$ cat src/rtl/umi_xbar_ingress.sv
// Purpose: per-port ingress FIFO ahead of umi_crossbar; decodes the dest port ID into a one-hot request at push time.
// Latency: 1 cycle from accept edge to request visible; strict FIFO order.
// Backpressure: umi_in_ready is registered (count_next < DEPTH); head request/payload held stable until umi_out_ready pops it.
//
// Ports:
//   clk, nreset                        clock, async active-low reset
//   umi_in_valid/ready/cmd/dstaddr/    upstream UMI packet interface
//     srcaddr/data
//   umi_out_request[N]                 one-hot request to crossbar, zero when empty
//   umi_out_ready                      crossbar grant/ready for this port
//   umi_out_cmd/dstaddr/srcaddr/data   head-entry payload (valid only while request != 0)
//   decode_err                         one-cycle pulse per accepted packet whose ID >= N
module umi_xbar_ingress #(
    parameter int N        = 4,
    parameter int CW       = 32,
    parameter int AW       = 64,
    parameter int DW       = 512,
    parameter int DEPTH    = 4,
    parameter int IDOFFSET = 40,
    parameter int IDW      = 16,
    parameter int DEFPORT  = 0
) (
    input  logic          clk,
    input  logic          nreset,
    input  logic          umi_in_valid,
    output logic          umi_in_ready,
    input  logic [CW-1:0] umi_in_cmd,
    input  logic [AW-1:0] umi_in_dstaddr,
    input  logic [AW-1:0] umi_in_srcaddr,
    input  logic [DW-1:0] umi_in_data,
    output logic [N-1:0]  umi_out_request,
    input  logic          umi_out_ready,
    output logic [CW-1:0] umi_out_cmd,
    output logic [AW-1:0] umi_out_dstaddr,
    output logic [AW-1:0] umi_out_srcaddr,
    output logic [DW-1:0] umi_out_data,
    output logic          decode_err
);

    localparam int PW = (DEPTH > 1) ? $clog2(DEPTH) : 1;
    localparam int CNTW = PW + 1;

    logic [CW-1:0] cmd_mem [DEPTH];
    logic [AW-1:0] dst_mem [DEPTH];
    logic [AW-1:0] src_mem [DEPTH];
    logic [DW-1:0] data_mem[DEPTH];
    logic [N-1:0]  req_mem [DEPTH];

    logic [PW-1:0]   wrptr, rdptr;
    logic [CNTW-1:0] count, count_next;
    logic            push, pop;
    logic [IDW-1:0]  id;
    logic [N-1:0]    req_dec;
    logic            id_bad;

    assign push = umi_in_valid & umi_in_ready;
    assign pop  = (count != '0) & umi_out_ready;

    assign count_next = count + CNTW'(push) - CNTW'(pop);

    // Destination decode; out-of-range IDs fall back to DEFPORT and flag an error.
    assign id = umi_in_dstaddr[IDOFFSET +: IDW];

    always_comb begin
        req_dec = '0;
        id_bad  = 1'b1;
        for (int i = 0; i < N; i++) begin
            if (id == IDW'(i)) begin
                req_dec[i] = 1'b1;
                id_bad     = 1'b0;
            end
        end
        if (id_bad) begin
            req_dec[DEFPORT] = 1'b1;
        end
    end

    // Control state, reset asynchronously so a mid-operation reset discards everything.
    always_ff @(posedge clk or negedge nreset) begin
        if (!nreset) begin
            wrptr        <= '0;
            rdptr        <= '0;
            count        <= '0;
            umi_in_ready <= 1'b0;
            decode_err   <= 1'b0;
        end else begin
            if (push) wrptr <= wrptr + PW'(1);
            if (pop)  rdptr <= rdptr + PW'(1);
            count        <= count_next;
            umi_in_ready <= (count_next < CNTW'(DEPTH));
            decode_err   <= push & id_bad;
        end
    end

    // Storage is not reset; request output is gated by count instead.
    always_ff @(posedge clk) begin
        if (push) begin
            cmd_mem[wrptr]  <= umi_in_cmd;
            dst_mem[wrptr]  <= umi_in_dstaddr;
            src_mem[wrptr]  <= umi_in_srcaddr;
            data_mem[wrptr] <= umi_in_data;
            req_mem[wrptr]  <= req_dec;
        end
    end

    assign umi_out_request = (count != '0) ? req_mem[rdptr] : '0;
    assign umi_out_cmd     = cmd_mem[rdptr];
    assign umi_out_dstaddr = dst_mem[rdptr];
    assign umi_out_srcaddr = src_mem[rdptr];
    assign umi_out_data    = data_mem[rdptr];

endmodule

$ cat config.mk
export PLATFORM = asap7
export DESIGN_NAME = umi_xbar_ingress
export DESIGN_NICKNAME = d
export VERILOG_FILES = /design/src/rtl/umi_xbar_ingress.sv
export SDC_FILE = /design/constraint.sdc
export NUM_CORES = 2
export LEC_CHECK = 0
export BUFFER_PORTS_ARGS = -buffer_cell BUFx2_ASAP7_75t_R
export CAP_MARGIN = 20
export CORE_ASPECT_RATIO = 0.8
export CORE_MARGIN = 2.5
export CORE_UTILIZATION = 50
export CORNER = BC
export CTS_CLUSTER_DIAMETER = 40
export DETAILED_ROUTE_END_ITERATION = 16
export PLACE_DENSITY = 0.74
export RECOVER_POWER = 100
export SLEW_MARGIN = 0
export SYNTH_ARGS = -nofsm -noshare
export SYNTH_HDL_FRONTEND = slang
export SYNTH_SLANG_ARGS = --single-unit
$ cat constraint.sdc
# times in ps, capacitances in fF
create_clock -name clk -period 227 [get_ports clk]
set_clock_uncertainty 15 [all_clocks]
set_input_delay 22.7 -clock clk [delete_from_list [all_inputs] [get_ports clk]]
set_output_delay 22.7 -clock clk [all_outputs]
set_load 0.5 [all_outputs]
-- Word-level counts from Yosys, hierarchy flattened
Memories as Yosys holds them, arrays and structs flattened.
Index checks and enable logic that the tools add are counted.
- memories: 5
- RAM bits: 2704
- input port bits: 676
- word-level logic and storage cells: 35
- flip-flop bits (word level): 9
- memories (name ; words ; width ; read ports ; clocked after Yosys merged registers in ; wr ports ; RTL line ; RTL):
    data_mem ; 4 ; 512 ; 1 ; 0 ; 1 ; 46 ; logic [DW-1:0] data_mem[DEPTH];
    dst_mem ; 4 ; 64 ; 1 ; 0 ; 1 ; 44 ; logic [AW-1:0] dst_mem [DEPTH];
    src_mem ; 4 ; 64 ; 1 ; 0 ; 1 ; 45 ; logic [AW-1:0] src_mem [DEPTH];
    cmd_mem ; 4 ; 32 ; 1 ; 0 ; 1 ; 43 ; logic [CW-1:0] cmd_mem [DEPTH];
    req_mem ; 4 ; 4 ; 1 ; 0 ; 1 ; 47 ; logic [N-1:0] req_mem [DEPTH];
- equality and inequality tests: 3
- $add $sub $neg: 4
- reductions and logical operators: 2
- bitwise gates (word level): 3
- $lt $le $gt $ge: 1
- mux-type cells: 12
- operator list (kind ; number):
    $eq 16x2->1 const B ; 2
    $eq 16x1->1 const B ; 1
    $logic_not 16->1 ; 1
    $mux 1 ; 11
    $add 2x1->2 const B ; 2
    $mux 4 ; 1
    $add 3x1->3 ; 1
    $and 1x1->1 ; 3
    $lt 3x3->1 const B ; 1
    $reduce_bool 3->1 ; 1
    $sub 3x1->3 ; 1

-- Depth between registers and ports, before layout
- depth in word-level cells: 6
- mapped depth: 8
- mapped depth without buffers: 8

-- Least setup slack after synthesis
Ideal clock, no wire load.
- path kind: reg-to-reg
- start: register count[1]
- end: register umi_in_ready
- clock period less this slack: 237.1 ps
- arrival: 207.4 ps
- stages on the path, launching flop included: 9
- path slack: -10.1 ps
- path buffers: 0
- cells stage by stage: DFFASRHQNx1 NAND3x1 NAND2x1 OR2x2 AOI21x1 FAx1 XNOR2x2 XNOR2x2 INVx1
- word-level cells in the longest chain between the ends: 4
- elaborated cells between the ends (all ways): 5
- ends and longest elaborated chain (item ; RTL line ; RTL):
    start: declaration ; 50 ; logic [CNTW-1:0] count, count_next;
    start signal: assignment ; 89 ; count <= count_next;
    parallel branches: the longest is 2 deep, another holds $add 3x1->3 ; n/a ;
    $sub 3x1->3 (*) ; 59 ; assign count_next = count + CNTW'(push) - CNTW'(pop);
    via count_next[2] ; 50 ;
    $lt 3x3->1 (*) ; 90 ; umi_in_ready <= (count_next < CNTW'(DEPTH));
    end signal: assignment ; 90 ;
    end: declaration ; 26 ; output logic umi_in_ready,
Mark *: on every way through the listed nets, which the timed path passes.
A chain may end at the register's enable or synchronous reset.

-- Worst setup path after layout
- start: register rdptr[1]
- end: output port umi_out_cmd[15]
- word-level cells in the longest chain between the ends: 1
- ends and longest elaborated chain (item ; RTL line ; RTL):
    start: declaration ; 49 ; logic [PW-1:0] wrptr, rdptr;
    start signal: assignment ; 88 ; if (pop) rdptr <= rdptr + PW'(1);
    $mem_v2 4x32 ; n/a ;
    end: declaration ; 33 ; output logic [CW-1:0] umi_out_cmd,
Every way passes these cells.

==> run metrics <==
status complete, but fails checks; failing checks setup timing; final core utilization between 60% and 70%; Slew @ Worst Pin roughly 130 ps; slowest stage delay, CP approximately 50 ps; synth warn 1; vias 161900; post-route setup slack -133.0 ps; CTS HTree Levels 4; DR iter-0 viols 4263; Die X-Extent 70.77 um; DP HPWL ~34000 um; Mapped Avg Cell Area about 0.12 um^2; WL M4 around 9500 um; Filler cells 13140; TritonCTS clock tree built; Post-synth top cells AO21x1 (4037), DFFHQNx1 (2704), NOR2x1 (2021); Clock Sinks approximately 2700; global-route wire length before repair 76480 um; clock buffer count from CTS between 100 and 150; multi-input gate area in the final layout a little under 800 um^2; Synth Register Bits 2713; CP dominant cell by count BUFx12f; Max clock buf depth 4; diode count 0; Area Overhead vs Synth 35.50%; maximum VDD drop 16.78 mV; # IOs ~1400; GR Overflow Total 0; Setup Crit Path Kind reg -> out; Area after DPL 1849 um^2; Yosys top cell by area DFFHQNx1; synthesized area approximately 1700 um^2; M2 wire length about 17000 um; Routed Wire Length a little over 60000 um; synth unique cells 28; Crit. End Element output port; nets between 20000 and 25000; Max-Cap Viols 0; Core Footprint ~3400 um^2; cell total after placement approximately 16000; async set or reset register ratio after synthesis 0.3317%; Finish-stage setup viols about 3100; Post-synth top flop DFFHQNx1; most frequent cell after synthesis AO21x1; min Tclk post-route roughly 360 ps; clk slew on worst S/H paths between 30 and 40 ps; Post-Synthesis Cells 13960; Initial Util between 50% and 60%; Root Driver BUFx16f; fraction of layout instances using a drive strength above 1 47.59%; Synth top area share between 40% and 50%; vias in the first global route 128000; Arr. time, crit path ~320 ps; Final Cycle Share 158.6%; slowest CP cell DFFASRHQNx1; power density over the cells 48680 nW/um^2; Max-slew headroom 57.83%; die area just over 4000 um^2; leading post-synthesis cells by cell area DFFHQNx1 (46%), AO21x1 (20%), NOR2x1 (10%); largest net degree at the start of global routing 72; # DRC 0; antenna-violating nets left 0; top fanout value on the critical path 19; Setup crit start kind flop; RSZ-0062 raised after global routing true; static leakage around 1500 nW; Fin. Hold Viols 0; DR WL M3 28540 um; vias per cell ~7.6; R2R setup slack -46 ps; routed length per placed instance about 2.8 um; Die Height a little under 60 um; fin cells ~21000; Row Count 194; Worst Path Required about 190 ps; drt pass-1 iters 7; insertion delay of the later-clocked pin in the worst-skew pair ~99 ps; gpl congestion about 0.6; IO buf count 1353; sequential area share after synthesis a little under half; FMAX between 2 and 3 GHz; Max Slew Vio Count 0; register area 791.9 um^2; final instance area 2344 um^2; GRT Overall Usage 14.78%; critical-path cell list BUFx3, BUFx12f, BUFx12f, BUFx12f, NAND2x1, OA211x2, AO21x1, BUFx2; Min-Delay Path Class in -> reg
[final timing paths]
| kind | from | to | cells after the start |
|---|---|---|---|
| min in group asynchronous | nreset | wrptr[0]$_DFFE_PN0P_ | 12 |
| worst min-delay path | umi_in_data[440] | data_mem[3][440]$_DFFE_PP_ | 9 |
| max in group asynchronous | nreset | decode_err$_DFF_PN0_ | 12 |
| worst max register to register | wrptr[0]$_DFFE_PN0P_ | data_mem[1][19]$_DFFE_PP_ | 7 |
| worst max-delay path | rdptr[1]$_DFFE_PN0P_ | umi_out_cmd[15] | 8 |
| worst min register to register | data_mem[0][230]$_DFFE_PP_ | data_mem[0][230]$_DFFE_PP_ | 2 |
[worst max-delay path, delay by kind of cell, from the launching register on]
kind                   cells  cell delay [ps]
AOI/OAI and AO/OA          2               46
buffers and inverters      5               96
DFF                        1               50
and+or+nand+nor            1                7
[registers in the layout, indices dropped and copies added, names as in the netlist]
register      count
rdptr             2
data_mem       2048
umi_in_ready      1
src_mem         256
decode_err        1
count             3
wrptr             2
req_mem          16
cmd_mem         128
dst_mem         256
[cells in the final DEF (no fill, tap or decap), types with 11 or more instances in the layout]
cell type	instances
BUFx12f	99
BUFx16f	23
OA21x2	13
BUFx4f	57
OA211x2	680
NOR2x1	2021
BUFx3	387
BUFx6f	340
AO21x1	4018
BUFx12	16
BUFx2	6635
AO21x2	19
NAND2x1	684
AND2x2	1350
BUFx24	149
INVx3	11
INVx1	1359
DFFHQNx1	2704
[logic make-up after synthesis]
family	count (synthesis)	share of synthesized area (%)
other cells	1	0.002528
simple gates	4083	20.67
flops	2713	45.77
buf+inv	2416	8.379
compound gates	4733	25.09
xor+xnor	8	0.07416
fa+ha+maj	1	0.01180
[stage by stage]
stage	total power [mW]	setup TNS, ps	hold slack, ps	setup WS, ps
2_1_floorplan	78.51	-6.885	-9.204	-6.885
3_3_place_gp	90.54	-16760	13.60	-25.50
3_5_place_dp	90.88	-18034	13.53	-24.96
4_1_cts	109.8	-119476	-98.02	-151.8
5_1_grt	116.5	-157403	-3.416	-152.9
6_report	114.1	-123975	2.548	-133.0
[timing repair]
action | in CTS | in global routing
hold buffers | 3174 | 2168
setup endpoints to repair | 2554 | 3209
endpoints found under the hold margin | 2722 | 1465
pin swaps | 17 | 34
gates resized for setup | 252 | 132
cloned | 26 | 23
setup buffers | 31 | 20
[per-layer routing]
metal	share of wire [%]	track usage, %	vias to the layer above
M4	16	6.203	3300
M7	0.19	0.1262	-
M5	8.1	7.397	93
M1	-	-	58180
M3	47	28.42	16830
M6	0.13	0.06871	34
M2	29	30.66	83420
[power breakdown]
| part | switching [mW] | total [mW] | internal, mW | leakage (nW) |
|---|---|---|---|---|
| sequential | 5.71 | 40.2 | 34.5 | 424 |
| clock | 6.74 | 16.6 | 9.85 | 78.4 |
| combinational | 26.5 | 57.3 | 30.8 | 984 |
[area by class of cell]
class | instances | share of cell area, %
multi-input cells | 8825 | 33.86
flip-flops and latches | 2713 | 33.78
repair buffers | 7503 | 25.75
clock buffers | 220 | 3.202
inverters | 1362 | 2.545
well taps | 584 | 0.7264
clock inverters | 22 | 0.1262
tie cells | 9 | 0.01679
Note: power is estimated with default switching activity, not from simulation.
